### src/rtl/sub_pixel_out_serializer.sv
// ---------------------------------------------------------------------------
// sub_pixel_out_serializer
//   Receive end of the sub-pixel delay path. Each accepted 4-lane word of
//   U13.9 pixels is rounded to 14-bit integers in a registered stage, written
//   into a small word FIFO, and then emitted one pixel per valid/ready
//   transfer (lane 0 first) together with its index in the line and an
//   end-of-line flag.
//
// Ports
//   clk            clock, all logic on posedge
//   reset          asynchronous active-low reset
//   in_v/in_ready  input word handshake (in_v while !in_ready drops the word)
//   in_lane0..3    U13.9 interpolated pixels, lane 0 = earliest
//   pix_out        rounded serial pixel (registered)
//   pix_out_v      pix_out valid (registered)
//   pix_out_rdy    downstream ready
//   pix_idx        pixel index within the line (registered)
//   eol            high with the pixel at index LINE_LEN-1 (registered)
//   ovf            sticky dropped-word flag
//   ovf_clr        synchronous clear of ovf (a same-cycle drop wins)
// ---------------------------------------------------------------------------
module sub_pixel_out_serializer #(
    parameter int DEPTH    = 4,
    parameter int LINE_LEN = 512,
    parameter int FRAC     = 9
) (
    input  logic        clk,
    input  logic        reset,
    input  logic        in_v,
    output logic        in_ready,
    input  logic [21:0] in_lane0,
    input  logic [21:0] in_lane1,
    input  logic [21:0] in_lane2,
    input  logic [21:0] in_lane3,
    output logic [13:0] pix_out,
    output logic        pix_out_v,
    input  logic        pix_out_rdy,
    output logic [9:0]  pix_idx,
    output logic        eol,
    output logic        ovf,
    input  logic        ovf_clr
);

    localparam int PW = (DEPTH > 1) ? $clog2(DEPTH) : 1;
    localparam int CW = PW + 1;
    localparam logic [CW-1:0] DEPTH_C  = CW'(DEPTH);
    localparam logic [9:0]    LAST_IDX = 10'(LINE_LEN - 1);
    localparam logic [22:0]   RND_C    = 23'(1) << (FRAC - 1);

    typedef enum logic {
        S_EMPTY = 1'b0,
        S_SHIFT = 1'b1
    } state_t;

    // Round half up; the 23-bit sum keeps the carry out of 22'h3FFFFF.
    function automatic logic [13:0] round_lane(input logic [21:0] x);
        logic [22:0] sum;
        sum = {1'b0, x} + RND_C;
        return 14'(sum >> FRAC);
    endfunction

    // Word layout is {lane3, lane2, lane1, lane0}.
    function automatic logic [13:0] lane_of(input logic [55:0] w, input logic [1:0] s);
        logic [13:0] r;
        case (s)
            2'd0:    r = w[13:0];
            2'd1:    r = w[27:14];
            2'd2:    r = w[41:28];
            default: r = w[55:42];
        endcase
        return r;
    endfunction

    logic          stage_v_q, stage_v_d;
    logic [55:0]   stage_q, stage_d;
    logic [55:0]   mem_q [DEPTH];
    logic [PW-1:0] wr_ptr_q, wr_ptr_d, rd_ptr_q, rd_ptr_d;
    logic [CW-1:0] cnt_q, cnt_d;
    state_t        state_q, state_d;
    logic [1:0]    lane_sel_q, lane_sel_d;
    logic [13:0]   pix_q, pix_d;
    logic          pix_v_q, pix_v_d;
    logic [9:0]    idx_q, idx_d;
    logic          eol_q, eol_d;
    logic          ovf_q, ovf_d;

    logic [CW-1:0] occ_s;
    logic          in_ready_s, accept_s, drop_s, push_s, pop_s, xfer_s, more_s;
    logic [PW-1:0] rd_nxt_s;
    logic [55:0]   head_s, next_word_s;
    logic [9:0]    idx_inc_s;

    // The stage holds a word that is already committed to the FIFO, so it
    // counts against capacity; this keeps in_ready free of in_v/pix_out_rdy.
    assign occ_s       = cnt_q + CW'(stage_v_q);
    assign in_ready_s  = reset && (occ_s < DEPTH_C);
    assign accept_s    = in_v && in_ready_s;
    assign drop_s      = in_v && !in_ready_s;
    assign push_s      = stage_v_q;
    assign xfer_s      = pix_v_q && pix_out_rdy;
    assign head_s      = mem_q[rd_ptr_q];
    assign rd_nxt_s    = rd_ptr_q + PW'(1);
    assign more_s      = (cnt_q > CW'(1));
    // When only the head is stored, the word behind it is still in the stage
    // and is being written this cycle; take it from there so there is no bubble.
    assign next_word_s = more_s ? mem_q[rd_nxt_s] : stage_q;
    assign idx_inc_s   = (idx_q == LAST_IDX) ? 10'd0 : idx_q + 10'd1;

    // Round stage, FIFO bookkeeping and sticky overflow next-state.
    always_comb begin
        stage_v_d = accept_s;
        if (accept_s) begin
            stage_d = {round_lane(in_lane3), round_lane(in_lane2),
                       round_lane(in_lane1), round_lane(in_lane0)};
        end else begin
            stage_d = stage_q;
        end
        if (push_s) begin
            wr_ptr_d = wr_ptr_q + PW'(1);
        end else begin
            wr_ptr_d = wr_ptr_q;
        end
        if (pop_s) begin
            rd_ptr_d = rd_nxt_s;
        end else begin
            rd_ptr_d = rd_ptr_q;
        end
        case ({push_s, pop_s})
            2'b10:   cnt_d = cnt_q + CW'(1);
            2'b01:   cnt_d = cnt_q - CW'(1);
            default: cnt_d = cnt_q;
        endcase
        if (drop_s) begin
            ovf_d = 1'b1;
        end else if (ovf_clr) begin
            ovf_d = 1'b0;
        end else begin
            ovf_d = ovf_q;
        end
    end

    // Serializer FSM next-state and registered-output next values.
    always_comb begin
        state_d    = state_q;
        lane_sel_d = lane_sel_q;
        pix_d      = pix_q;
        pix_v_d    = pix_v_q;
        idx_d      = idx_q;
        eol_d      = eol_q;
        pop_s      = 1'b0;
        case (state_q)
            S_EMPTY: begin
                if (cnt_q != CW'(0)) begin
                    state_d    = S_SHIFT;
                    lane_sel_d = 2'd0;
                    pix_d      = lane_of(head_s, 2'd0);
                    pix_v_d    = 1'b1;
                    eol_d      = (idx_q == LAST_IDX);
                end else begin
                    pix_v_d    = 1'b0;
                    eol_d      = 1'b0;
                end
            end
            S_SHIFT: begin
                if (xfer_s) begin
                    idx_d = idx_inc_s;
                    if (lane_sel_q != 2'd3) begin
                        lane_sel_d = lane_sel_q + 2'd1;
                        pix_d      = lane_of(head_s, lane_sel_q + 2'd1);
                        eol_d      = (idx_inc_s == LAST_IDX);
                    end else begin
                        pop_s      = 1'b1;
                        lane_sel_d = 2'd0;
                        if (more_s || push_s) begin
                            pix_d = lane_of(next_word_s, 2'd0);
                            eol_d = (idx_inc_s == LAST_IDX);
                        end else begin
                            state_d = S_EMPTY;
                            pix_v_d = 1'b0;
                            eol_d   = 1'b0;
                        end
                    end
                end else begin
                    idx_d = idx_q;
                end
            end
            default: begin
                state_d    = S_EMPTY;
                lane_sel_d = 2'd0;
                pix_v_d    = 1'b0;
                eol_d      = 1'b0;
            end
        endcase
    end

    // FIFO storage; no reset needed since the pointers define what is valid.
    always_ff @(posedge clk) begin
        if (push_s) begin
            mem_q[wr_ptr_q] <= stage_q;
        end
    end

    // State registers with asynchronous active-low reset.
    always_ff @(posedge clk or negedge reset) begin
        if (!reset) begin
            stage_v_q  <= 1'b0;
            stage_q    <= 56'd0;
            wr_ptr_q   <= '0;
            rd_ptr_q   <= '0;
            cnt_q      <= '0;
            state_q    <= S_EMPTY;
            lane_sel_q <= 2'd0;
            pix_q      <= 14'd0;
            pix_v_q    <= 1'b0;
            idx_q      <= 10'd0;
            eol_q      <= 1'b0;
            ovf_q      <= 1'b0;
        end else begin
            stage_v_q  <= stage_v_d;
            stage_q    <= stage_d;
            wr_ptr_q   <= wr_ptr_d;
            rd_ptr_q   <= rd_ptr_d;
            cnt_q      <= cnt_d;
            state_q    <= state_d;
            lane_sel_q <= lane_sel_d;
            pix_q      <= pix_d;
            pix_v_q    <= pix_v_d;
            idx_q      <= idx_d;
            eol_q      <= eol_d;
            ovf_q      <= ovf_d;
        end
    end

    assign in_ready  = in_ready_s;
    assign pix_out   = pix_q;
    assign pix_out_v = pix_v_q;
    assign pix_idx   = idx_q;
    assign eol       = eol_q;
    assign ovf       = ovf_q;

endmodule
### config.mk
export PLATFORM = ihp-sg13g2
export DESIGN_NAME = sub_pixel_out_serializer
export DESIGN_NICKNAME = d
export VERILOG_FILES = /design/src/rtl/sub_pixel_out_serializer.sv
export SDC_FILE = /design/constraint.sdc
export NUM_CORES = 1
export LEC_CHECK = 0
export BUFFER_PORTS_ARGS = -buffer_cell sg13g2_buf_4
export CORE_MARGIN = 20
export CORE_UTILIZATION = 54
export DETAILED_ROUTE_END_ITERATION = 10
export PLACE_DENSITY = 0.85
export SLEW_MARGIN = 5
export SYNTH_ARGS = -nofsm -noshare
export SYNTH_HDL_FRONTEND = slang
export SYNTH_SLANG_ARGS = --single-unit
### constraint.sdc
create_clock -name clk -period 1.4 [get_ports clk]
set_clock_uncertainty 0.15 [all_clocks]
set_input_delay 0.21 -clock clk [delete_from_list [all_inputs] [get_ports clk]]
set_output_delay 0.21 -clock clk [all_outputs]
set_load 0.02 [all_outputs]
* After elaboration in Yosys (flattened, before gate mapping)
Memories as Yosys holds them, arrays and structs flattened.
Cells that the tools add are included.
** Storage, ports and cells
- Register bits after elaboration :: 94
- Latch bits :: 0
- Memory bits (writable) :: 224
- Bits in read-only memories :: 0
- Output and inout port bits :: 28
- Word-level logic and storage cells :: 87
- Memories :: 1
** Memories
- mem_q :: depth 4, width 56, rd ports 2, clocked after Yosys merged registers in 0, wr ports 1, RTL line 76 : logic [55:0] mem_q [DEPTH];
** Operators by class
- Add/subtract/negate cells :: 11
- Multiply operators :: 0
- Divide/modulo/power cells :: 0
- Magnitude comparators :: 2
- Eq/ne operators :: 12
- Shift-type cells :: 0
- Mux-type cells :: 34
- Bitwise logic cells :: 1
- Reductions and logical operators :: 14
** Operators by type and width (count)
- 22-bit by 9-bit adder with 23-bit output (second input constant) :: 4
- 14-bit two-way mux :: 5
- 14-bit one-hot mux with 3 select lines :: 1
- 14-bit one-hot mux with 2 select lines :: 1
- 10-bit by 9-bit == test with 1-bit output (second input constant) :: 2
- 1-bit two-way mux :: 18
- 10-bit by 1-bit adder with 10-bit output (second input constant) :: 1
- 10-bit two-way mux :: 1
- 2-bit inequality test (second input constant) :: 4
- 2-bit by 1-bit adder with 2-bit output (second input constant) :: 3
- 2-bit two-way mux :: 3
- 1-bit one-hot mux with 2 select lines :: 3
- 3-bit one-hot mux with 2 select lines :: 1
- 3-bit AND reduction :: 2
- 2-bit by 1-bit == test with 1-bit output (second input constant) :: 2
- 2-bit == test (second input constant) :: 2
- 1-bit logical AND :: 4
- 2-bit one-hot mux with 2 select lines :: 1
- 2-bit AND reduction :: 2
- 2-bit nonzero test :: 2
- 3-bit by 1-bit adder with 3-bit output :: 1
- 3-bit by 1-bit adder with 3-bit output (second input constant) :: 1
- 3-bit by 1-bit > comparator with 1-bit output (second input constant) :: 1
- 3-bit < comparator (second input constant) :: 1
- 8 further kinds :: 8

* Depth between registers and ports, before layout
Gate-level depths: netlist of run 1.
- Depth after elaboration :: 7
- Mapped depth :: 9

* Worst setup path before layout of run 1
Ideal clock, no wire load.
- Kind :: reg2reg
- From :: register rd_ptr_q[0]
- To :: register pix_q[10], in the netlist pix_out[10]
- Setup time :: 0.127 ns
- Arrival time :: 1.132 ns
- Data required time :: 1.123 ns
- Setup slack :: -0.010 ns
- Cell stages (with the launch flop) :: 6
- Buffers on the path :: 2
- Period minus slack after synthesis :: 1.410 ns
- Cells stage by stage :: dfrbpq_1 -> buf_2 -> buf_1 -> mux4_1 -> a221oi_1 -> a22oi_1
** On the way
- Longest elaborated chain between the ends :: 7
** Ends and longest elaborated chain
- from (decl) :: RTL line 77 : logic [PW-1:0] wr_ptr_q, wr_ptr_d, rd_ptr_q, rd_ptr_d;
- from (signal assigned) :: RTL line 222 : rd_ptr_q <= rd_ptr_d;
- 2-bit by 1-bit adder with 2-bit output :: RTL line 102 : assign rd_nxt_s = rd_ptr_q + PW'(1);
- memory 4 x 56 bit (*)
- 14-bit two-way mux :: RTL line 106 : assign next_word_s = more_s ? mem_q[rd_nxt_s] : stage_q;
- 14-bit two-way mux :: RTL line 174 : if (more_s || push_s) begin
- 14-bit two-way mux :: RTL line 167 : if (lane_sel_q != 2'd3) begin
- 14-bit two-way mux :: RTL line 165 : if (xfer_s) begin
- 14-bit one-hot mux with 2 select lines (*) :: RTL line 151 : case (state_q)
- to (signal assigned) :: RTL line 226 : pix_q <= pix_d;
- to (decl) :: RTL line 81 : logic [13:0] pix_q, pix_d;
Mark *: on every way between the ends. The rest lies on a longest branch, timed or not. The select of a mux whose other input is x is not followed.
A chain may end at the register's enable or synchronous reset.

* Final worst setup path of run 1
- From :: register rd_ptr_q[0]
- To :: register pix_q[11], in the netlist pix_out[11]
The elaborated chain is that of the path after synthesis.

==> results of run 1 <==
==> power by group through the flow <==
stage,registers [W],clock network (W),logic (W)
floorplan,0.0183,0,0.00612
CTS,0.0189,0.00717,0.00939
detailed placement,0.0190,0,0.00907
finish,0.0190,0.00716,0.00994
global placement,0.0188,0,0.00884
global route,0.0193,0.00750,0.0106
==> final timing paths <==
| check | startpoint | to | slack (ns) | depth (start not counted) |
|---|---|---|---|---|
| max | rd_ptr_q[0]$_DFFE_PN0P_ | pix_out[11]$_DFFE_PN0P_ | -0.02 | 8 |
| min | ovf_clr | ovf$_DFFE_PN0P_ | 0.002 | 4 |
| max reg2reg | rd_ptr_q[0]$_DFFE_PN0P_ | pix_out[11]$_DFFE_PN0P_ | -0.02 | 8 |
| min reg2reg | pix_idx[9]$_DFFE_PN0P_ | pix_idx[9]$_DFFE_PN0P_ | 0.14 | 2 |
| max in group asynchronous | reset | stage_q[4]$_DFFE_PN0P_ | 0.15 | 5 |
| min in group asynchronous | reset | pix_idx[8]$_DFFE_PN0P_ | 0.34 | 2 |
==> flip-flops by register name (all words and copies together), names as in the netlist <==
register	cells
cnt_q	3
push_s	1
pix_out_v	1
stage_q	56
lane_sel_q	2
eol	1
pix_out	14
wr_ptr_q	2
ovf	1
rd_ptr_q	2
pix_idx	10
mem_q	224
state_q	1
==> kinds of logic (layout without fill, tap and decap cells) <==
group | count (synthesis) | count (layout) | share of synthesized area (%)
AOI/OAI and AO/OA | 123 | 123 | 4.46
xor gates and xnor gates | 70 | 70 | 3.68
buffers and inverters | 123 | 414 | 3.36
DFF | 318 | 318 | 56.4
muxes | 339 | 339 | 25.3
other | 1 | 224 | 0.0263
and+or+nand+nor | 219 | 219 | 6.80
==> cells in the mapped netlist, drive strengths merged <==
cell	n	area, µm²
nand3b	2	25.4
inv	35	192
tiehi	1	7.26
a221oi	14	203
or2	3	27.2
or4	1	14.5
nand4	8	87.1
a21o	3	38.1
a22oi	17	184
nor4	17	207
a21oi	20	181
and2	7	63.5
o21ai	69	626
or3	1	12.7
mux4	42	1600
nand3	25	227
nand2	77	559
xor2	33	479
dfrbpq	318	15600
xnor2	37	537
nor3	9	81.6
nor2b	1	9.07
and3	8	102
mux2	297	5390
nand2b	3	27.2
and4	3	43.5
nor2	54	392
buf	88	735
==> worst reg2reg max path, stage by stage (launching register included) <==
cell      delay, ns
dfrbpq_2       0.23
buf_16         0.11
buf_8          0.09
mux2_1         0.16
o21ai_1        0.16
nor4_2         0.08
buf_2          0.09
a221oi_1       0.12
a22oi_1        0.10
==> layer usage <==
metal / GRT usage, % / up-vias / wire length, µm
Metal2: 24.3 / 4757 / 28500
Metal5: 0 / - / 0
Metal1: - / 5371 / -
Metal3: 15.1 / 333 / 22700
Metal4: 0.104 / 0 / 2350
==> cell type report <==
type                       instances  area share, %
clock inverter                     1         0.0205
tie                              224           4.60
clock buffer                      49           5.74
inverter                          35          0.580
multi-input combinational        751           31.9
sequential                       318           44.1
timing repair buffer             329           13.0
==> stage by stage <==
step	power, W	utilization [%]
after floorplan	0.0245	-
after global placement	0.0277	63.2
after detailed placement	0.0281	63.2
after CTS	0.0355	69.3
after global routing	0.0374	70.2
final	0.0361	70.2
==> layout by cell type (no fill, tap or decap), types with 5 or more instances in the layout <==
cell,instances
a21oi_1,20
a221oi_1,14
a22oi_1,17
and2_1,7
and3_1,7
buf_1,73
buf_16,46
buf_2,46
buf_4,115
buf_8,44
dfrbpq_1,314
dlygate4sd3_1,54
inv_1,33
mux2_1,296
mux4_1,42
nand2_1,75
nand3_1,25
nand4_1,8
nor2_1,47
nor2_2,7
nor3_1,6
nor4_1,5
nor4_2,12
o21ai_1,69
tiehi,224
xnor2_1,37
xor2_1,33
==> what timing repair did <==
action                                  CTS  global route
endpoints found under the setup margin   28           173
resized for setup                        15            79
cloned                                    0             0
setup buffers                             2             8
hold buffers                             55             0
endpoints found under the hold margin    48             0
pin swaps                                 4            43
==> flow_summary.json, run 1 <==
{
  "grt_first_pass_wirelength_um": 79800,
  "cts_htree_levels": 3,
  "drt_iter0_drc": 438,
  "drive_gt1_share_pct": 16.7,
  "synth.distinct_cells": 32,
  "p_sw_share_pct": 23.7,
  "violations": "negative setup slack",
  "final_area_um2": 35300,
  "clock_latency_ns": 0.31,
  "vias_per_cell": 6.13,
  "layout.nets": 1801,
  "power_frac_clock_pct": 19.8,
  "outcome": "complete, but fails checks",
  "cts-root-buf": "buf_8",
  "port_buffers": 88,
  "cp_max_fo": 8,
  "synth.avg_cell_area_um2": 23.2,
  "drc": 0,
  "cts_tree": "done",
  "yosysSeqAreaShare_pct": 56.4,
  "gp_routability_congestion": 0.507,
  "coreArea_um2": 50300,
  "grt_pass1_vias": 11000,
  "initial_core_util_pct": 54.9,
  "powerDensity_nw_per_um2": 1020,
  "antenna_found_initial": 0,
  "whs_ns": 0.00219,
  "gr-total-overflow": 0,
  "cts.sink_count": 318,
  "mappedNetlistArea_um2": 27600,
  "fin_setup_tns_ns": -0.0156,
  "p_switching_w": 0.00854,
  "antenna_cells": 0,
  "ys_warn_count": 1,
  "slew_violations": 0,
  "nWellTaps": 0,
  "synth-seq-cells": 318,
  "multi_input_area_um2": 11300,
  "track_usage_pct": 9.63,
  "cp_num_buf_inv": 3,
  "cts_made_buffers": 49,
  "seqCellArea_um2": 15600,
  "arrival_ns": 1.44,
  "die-area_um2": 70900,
  "min_period_ns": 1.42,
  "slowest_delay_ns": 0.23,
  "wire_per_inst_um": 31.4,
  "maxCapViolCount": 0,
  "fin_cells": 1707,
  "combPwrFrac_pct": 27.5,
  "critical-path-top-delay-family": "compound AO/OA/AOI/OAI gates",
  "final-setup-viol-count": 1,
  "crit_required_ns": 1.43,
  "clk_pin_slew_ns": 0.03,
  "sequentialPowerShare_pct": 52.6,
  "finalHoldViolCount": 0,
  "dpl_worst_slack_ns": -0.286,
  "irDropWorstVdd_uv": 19800,
  "cp-end-kind": "flop",
  "num-fill-cells": 1995,
  "placed_cells": 1597,
  "worst_slew_pin_slew_ns": 0.261,
  "area_growth_pct": 27.9,
  "routed_wl_um": 53600,
  "startpoint_type": "flop",
  "fmax_ghz": 0.706,
  "io_pins": 121,
  "rsz0062_at_grt": "true",
  "worstPathCellList": "buf_16, buf_8, mux2_1, o21ai_1, nor4_2, buf_2, a221oi_1, a22oi_1",
  "cp_slowest_cell": "dfrbpq_2",
  "chipWidth_um": 266,
  "vias": 10500,
  "power.internal_w": 0.0276,
  "finalCritPeriodShare_pct": 101,
  "ant_nets": 0,
  "rows": 59,
  "hp-class": "in2reg",
  "dr.pass1.iters": 4,
  "worstSetupPathType": "reg2reg",
  "dp.final_hpwl_um": 38400,
  "grt_max_degree": 9,
  "p_leak_nw": 1250,
  "fanout_violations": 0,
  "synthCells": 1193,
  "fp.dieH_um": 266,
  "placed_area_um2": 31800,
  "setup_ws_ns": -0.0156,
  "slew_headroom_pct": 89.6,
  "clockBufferDepth": 3
}
No activity file was read; power rests on OpenSTA's default activity.
==> run 2: changes to the inputs <==
==> constraint.sdc (replaced) <==
create_clock -name clk -period 1.4 [get_ports clk]
set_clock_uncertainty 0.15 [all_clocks]
set_input_delay 0.07 -clock clk [delete_from_list [all_inputs] [get_ports clk]]
set_output_delay 0.07 -clock clk [all_outputs]
set_load 0.02 [all_outputs]
==> run 2 against run 1 <==
Net effect:
- routed wire length increased by 2.5%
- maximum frequency rose by 1.2%
- first-iteration DRC count up 47%
- register-to-register slack gained 0.02 ns
- the run now ends clean
- clock power barely moved
- combinational power up 4%
- critical endpoint is now pix_out[4]$_DFFE_PN0P_
- worst setup slack improved by 0.017 ns
==> flow_summary.json, run 2 (same netlist as run 1, synthesis figures left out) <==
{
  "port_buffers": 88,
  "cp-end-kind": "flop",
  "nWellTaps": 0,
  "grt_max_degree": 9,
  "p_leak_nw": 1230,
  "startpoint_type": "flop",
  "irDropWorstVdd_uv": 22800,
  "initial_core_util_pct": 54.9,
  "chipWidth_um": 266,
  "hp-class": "in2async",
  "finalHoldViolCount": 0,
  "slew_violations": 0,
  "metal4_usage_pct": 0.393,
  "p_sw_share_pct": 23.8,
  "grt-busiest-layer": "Metal2",
  "layout_commonest_cell": "dfrbpq_1",
  "final-setup-viol-count": 0,
  "die-area_um2": 70900,
  "grt_first_pass_wirelength_um": 80400,
  "drc": 0,
  "metal2_length_um": 29000,
  "routed_wl_um": 54900,
  "route.metal3.wl_um": 23500,
  "gp_routability_congestion": 0.507,
  "coreArea_um2": 50300,
  "antenna_cells": 0,
  "drive_gt1_share_pct": 17.0,
  "clock_latency_ns": 0.31,
  "num-fill-cells": 1899,
  "worstSetupPathType": "reg2reg",
  "clk_pin_slew_ns": 0.03,
  "p_switching_w": 0.00870,
  "outcome": "finished, final reports clean",
  "cts.sink_count": 318,
  "grt_pass1_vias": 11100,
  "area_growth_pct": 30.9,
  "layout_common_cells": "dfrbpq_1, mux2_1, tiehi, buf_4, buf_1",
  "metal4WireLength_um": 2430,
  "arrival_ns": 1.44,
  "antenna_found_initial": 0,
  "largest_reg_flops": 224,
  "crit_required_ns": 1.44,
  "cts_made_buffers": 49,
  "fanout_violations": 0,
  "rsz0062_at_grt": "true",
  "dp.final_hpwl_um": 38000,
  "power.internal_w": 0.0278,
  "worst_slew_pin_slew_ns": 0.252,
  "track_usage_pct": 9.77,
  "gr-total-overflow": 0,
  "finalCritPeriodShare_pct": 99.9,
  "fmax_ghz": 0.715,
  "regMostFlops": "mem_q",
  "cts_htree_levels": 3,
  "cp_max_fo": 8,
  "layout.nets": 1851,
  "power_frac_clock_pct": 19.7,
  "cts-root-buf": "buf_8",
  "grtUsagemetal3_pct": 15.2,
  "fin_setup_tns_ns": 0,
  "vias": 10800,
  "combPwrFrac_pct": 28.2,
  "fin_util_pct": 71.9,
  "use_metal2_pct": 24.4,
  "drt_iter0_drc": 646,
  "wire_per_inst_um": 31.3,
  "whs_ns": 0.00876,
  "slew_headroom_pct": 90.0,
  "fp.dieH_um": 266,
  "io_pins": 121,
  "ant_nets": 0,
  "cts_tree": "done",
  "sequentialPowerShare_pct": 52.1,
  "maxCapViolCount": 0,
  "clockBufferDepth": 3,
  "dr.pass1.iters": 5,
  "powerDensity_nw_per_um2": 1010,
  "vias_per_cell": 6.13,
  "rows": 59,
  "power.total_w": 0.0365,
  "min_period_ns": 1.40
}
==> run 2: cell count changes in the layout (fill, tap and decap cells not counted), sizes merged <==
cell	delta
buf	+25
dlygate4sd3	+25
==> run 2: path summary, 6_finish.rpt <==
check / depth (start not counted) / to / from / slack, ns
setup / recovery: 8 / pix_out[4]$_DFFE_PN0P_ / rd_ptr_q[0]$_DFFE_PN0P_ / 0.001
hold / removal: 2 / stage_q[43]$_DFFE_PN0P_ / reset / 0.009
setup reg to reg: 8 / pix_out[4]$_DFFE_PN0P_ / rd_ptr_q[0]$_DFFE_PN0P_ / 0.001
hold reg to reg: 1 / pix_idx[7]$_DFFE_PN0P_ / pix_idx[7]$_DFFE_PN0P_ / 0.15
max in group asynchronous: 4 / stage_q[54]$_DFFE_PN0P_ / reset / 0.47
min in group clk: 4 / stage_q[19]$_DFFE_PN0P_ / in_lane1[12] / 0.01
==> run 2: power by group through the flow <==
| stage | sequential (W) | clock [W] | combinational (W) |
|---|---|---|---|
| after global routing | 0.0193 | 0.00753 | 0.0109 |
| after detailed placement | 0.0190 | 0 | 0.00912 |
| after floorplan | 0.0183 | 0 | 0.00612 |
| after global placement | 0.0189 | 0 | 0.00890 |
| final | 0.0190 | 0.00718 | 0.0103 |
| after CTS | 0.0190 | 0.00718 | 0.00952 |
==> run 2: metal layers <==
metal / part of all wire [%] / vias to the layer above
Metal1: - / 5477
Metal2: 53 / 4963
Metal3: 43 / 323
Metal4: 4.4 / 10
Metal5: 0.093 / -
==> run 2: through the flow <==
step	cell area (µm²)	std cells	setup slack, ns
3_5_place_dp	31800	1592	-0.0873
4_1_cts	35400	1741	0.00474
2_1_floorplan	29200	1416	0.0424
6_report	36200	1757	0.00149
5_1_grt	36200	1757	-0.0904
3_3_place_gp	31800	1592	-0.0565
==> run 2: cell type report <==
cell class	instances	area [µm²]	area share, %
Clock buffer	49	2030	5.60
Clock inverter	1	7.26	0.0201
Inverter	35	194	0.537
Multi-Input combinational cell	751	11300	31.3
Sequential cell	318	15600	43.1
Tie cell	224	1630	4.50
Timing Repair Buffer	379	5400	14.9
==> run 2: critical path, cell delays in order (launching register included) <==
cell and delay, ns:
dfrbpq_2 0.24, buf_8 0.11, buf_8 0.09, mux2_1 0.17, o21ai_1 0.14, nor4_2 0.07, buf_2 0.09, a221oi_1 0.13
a22oi_1 0.09
==> run 2: what timing repair did <==
action                                  4_1_cts  5_1_grt
endpoints found under the setup margin       92      128
pin swaps                                     6       45
cloned                                        0        0
hold buffers                                 80        0
resized for setup                            16       93
setup buffers                                19       23
hold endpoints to repair                     65        0
==> run 3: changes to the inputs <==
--- a/config.mk
+++ b/config.mk
@@ -9,6 +9,7 @@
 export CORE_MARGIN = 20
 export CORE_UTILIZATION = 54
 export DETAILED_ROUTE_END_ITERATION = 10
+export MAX_ROUTING_LAYER = Metal4
 export PLACE_DENSITY = 0.85
 export SLEW_MARGIN = 5
 export SYNTH_ARGS = -nofsm -noshare
==> run 3 against run 2 <==
Net effect:
- the flow now finishes with violations (negative setup slack)
- critical path depth down 1
- via count up 0.61%
- worst hold slack better by 0.0066 ns
- sequential share of layout area up 0.21 points
- clock-buffer cell count unchanged
- sequential power about the same
- combinational power about the same
- flip-flop and latch count unchanged
- non-clock buffer count down 2
- final cell count down 0.11%
- critical path type unchanged
==> flow_summary.json, run 3 (same netlist as run 1, synthesis figures left out) <==
{
  "outcome": "complete, but fails checks",
  "violations": "negative setup slack",
  "routed_wl_um": 55000,
  "r2r_start": "push_s$_DFF_PN0_",
  "seqCellArea_um2": 15600,
  "grt_pass1_vias": 11200,
  "drive_gt1_share_pct": 16.7,
  "largest_reg_flops": 224,
  "layout_commonest_cell": "dfrbpq_1",
  "fin_setup_tns_ns": -0.0959,
  "clockBufferDepth": 3,
  "cts-root-buf": "buf_8",
  "dp.final_hpwl_um": 38000,
  "dr.pass1.iters": 5,
  "rows": 59,
  "worstReg2RegEnd": "stage_q[9]$_DFFE_PN0P_",
  "finalCritPeriodShare_pct": 103,
  "cp-end-kind": "flop",
  "vias": 10800,
  "antenna_found_initial": 0,
  "min_period_ns": 1.44,
  "initial_core_util_pct": 54.9,
  "chipWidth_um": 266,
  "fmax_ghz": 0.695,
  "setup_ws_ns": -0.0387,
  "multi_input_area_um2": 11300,
  "cts.sink_count": 318,
  "p_leak_nw": 1230,
  "crit_required_ns": 1.40,
  "finalHoldViolCount": 0,
  "gr-total-overflow": 0,
  "ant_nets": 0,
  "arrival_ns": 1.44,
  "cts_tree": "done",
  "r2r_slack_ns": -0.04,
  "io_pins": 121,
  "drc": 0,
  "ff2ff_path_depth": 7,
  "slew_headroom_pct": 89.1,
  "gp_routability_congestion": 0.628,
  "clk_pin_slew_ns": 0.03,
  "area_growth_pct": 30.2,
  "die-area_um2": 70900,
  "final-setup-viol-count": 11,
  "worst_slew_pin_slew_ns": 0.274,
  "coreArea_um2": 50300,
  "port_buffers": 88,
  "regMostFlops": "mem_q",
  "fp.dieH_um": 266,
  "startpoint_type": "flop",
  "maxCapViolCount": 0,
  "fanout_violations": 0,
  "layout.nets": 1849,
  "wire_per_inst_um": 31.3,
  "grt_first_pass_wirelength_um": 80700,
  "grt_max_degree": 9,
  "drt_iter0_drc": 764,
  "nWellTaps": 0,
  "powerDensity_nw_per_um2": 1010,
  "hp-class": "in2async",
  "track_usage_pct": 13.5,
  "whs_ns": 0.0154,
  "cts_htree_levels": 3,
  "num-fill-cells": 1921,
  "slew_violations": 0,
  "cp_max_fo": 7,
  "layout_common_cells": "dfrbpq_1, mux2_1, tiehi, buf_4, buf_1",
  "clock_latency_ns": 0.31,
  "worstSetupPathType": "reg2reg",
  "antenna_cells": 0,
  "cts_made_buffers": 49,
  "rsz0062_at_grt": "true",
  "vias_per_cell": 6.18,
  "irDropWorstVdd_uv": 11900
}
## run 3: cell types whose count changed in the layout (fill, tap and decap cells not counted), sizes merged
cell	before	now
buf	349	347
## run 3: critical path, cell delays in order, from the launching register on
cell	delay (ns)
dfrbpq_2	0.21
nand3_1	0.13
xor2_1	0.15
nand3_1	0.16
buf_8	0.15
buf_16	0.09
buf_8	0.07
o21ai_1	0.17
## run 3: how the worst max path moves through the flow
stage / cells past startpoint / from / slack, ns / end
detailed placement: 7 / cnt_q[1]$_DFFE_PN0P_ / -0.09 / stage_q[46]$_DFFE_PN0P_
CTS: 8 / rd_ptr_q[0]$_DFFE_PN0P_ / 0.005 / pix_out[8]$_DFFE_PN0P_
finish: 7 / push_s$_DFF_PN0_ / -0.04 / stage_q[9]$_DFFE_PN0P_
floorplan: 6 / rd_ptr_q[1]$_DFFE_PN0P_ / 0.04 / pix_out[13]$_DFFE_PN0P_
global placement: 7 / cnt_q[1]$_DFFE_PN0P_ / -0.06 / stage_q[13]$_DFFE_PN0P_
global route: 7 / push_s$_DFF_PN0_ / -0.17 / stage_q[9]$_DFFE_PN0P_
## run 3: through the flow
step / cells / utilization [%] / power [W] / setup WS (ns) / area (µm²)
floorplan: 1416 / - / 0.0245 / 0.0424 / 29200
global placement: 1592 / 63.2 / 0.0278 / -0.0565 / 31800
detailed placement: 1592 / 63.2 / 0.0281 / -0.0873 / 31800
CTS: 1741 / 70.4 / 0.0357 / 0.00474 / 35400
global route: 1755 / 71.5 / 0.0377 / -0.174 / 36000
finish: 1755 / 71.5 / 0.0364 / -0.0387 / 36000
## run 3: layer usage
layer   wire (µm)  GRT usage (%)  up-vias  share of wire, %
Metal5          0              -        -                 0
Metal4       2860          0.497        0               5.2
Metal3      23500           15.2      358                43
Metal2      28700           24.4     5005                52
Metal1          -              -     5476                 -
## run 3: cell type report
type                            count  area share (%)
Sequential cell                   318            43.3
Clock buffer                       49            5.63
Clock inverter                      1          0.0202
Tie cell                          224            4.52
Multi-Input combinational cell    751            31.4
Timing Repair Buffer              377            14.5
Inverter                           35           0.540
## run 3: power by group
part	switching, W	internal, W
Clock	0.00256	0.00461
Sequential	0.00196	0.0170
Combinational	0.00419	0.00606
## run 3: what timing repair did
action	CTS	global route
resized for setup	16	78
hold endpoints to repair	65	0
hold buffers	80	0
setup buffers	19	22
endpoints found under the setup margin	92	128
pin swaps	6	32
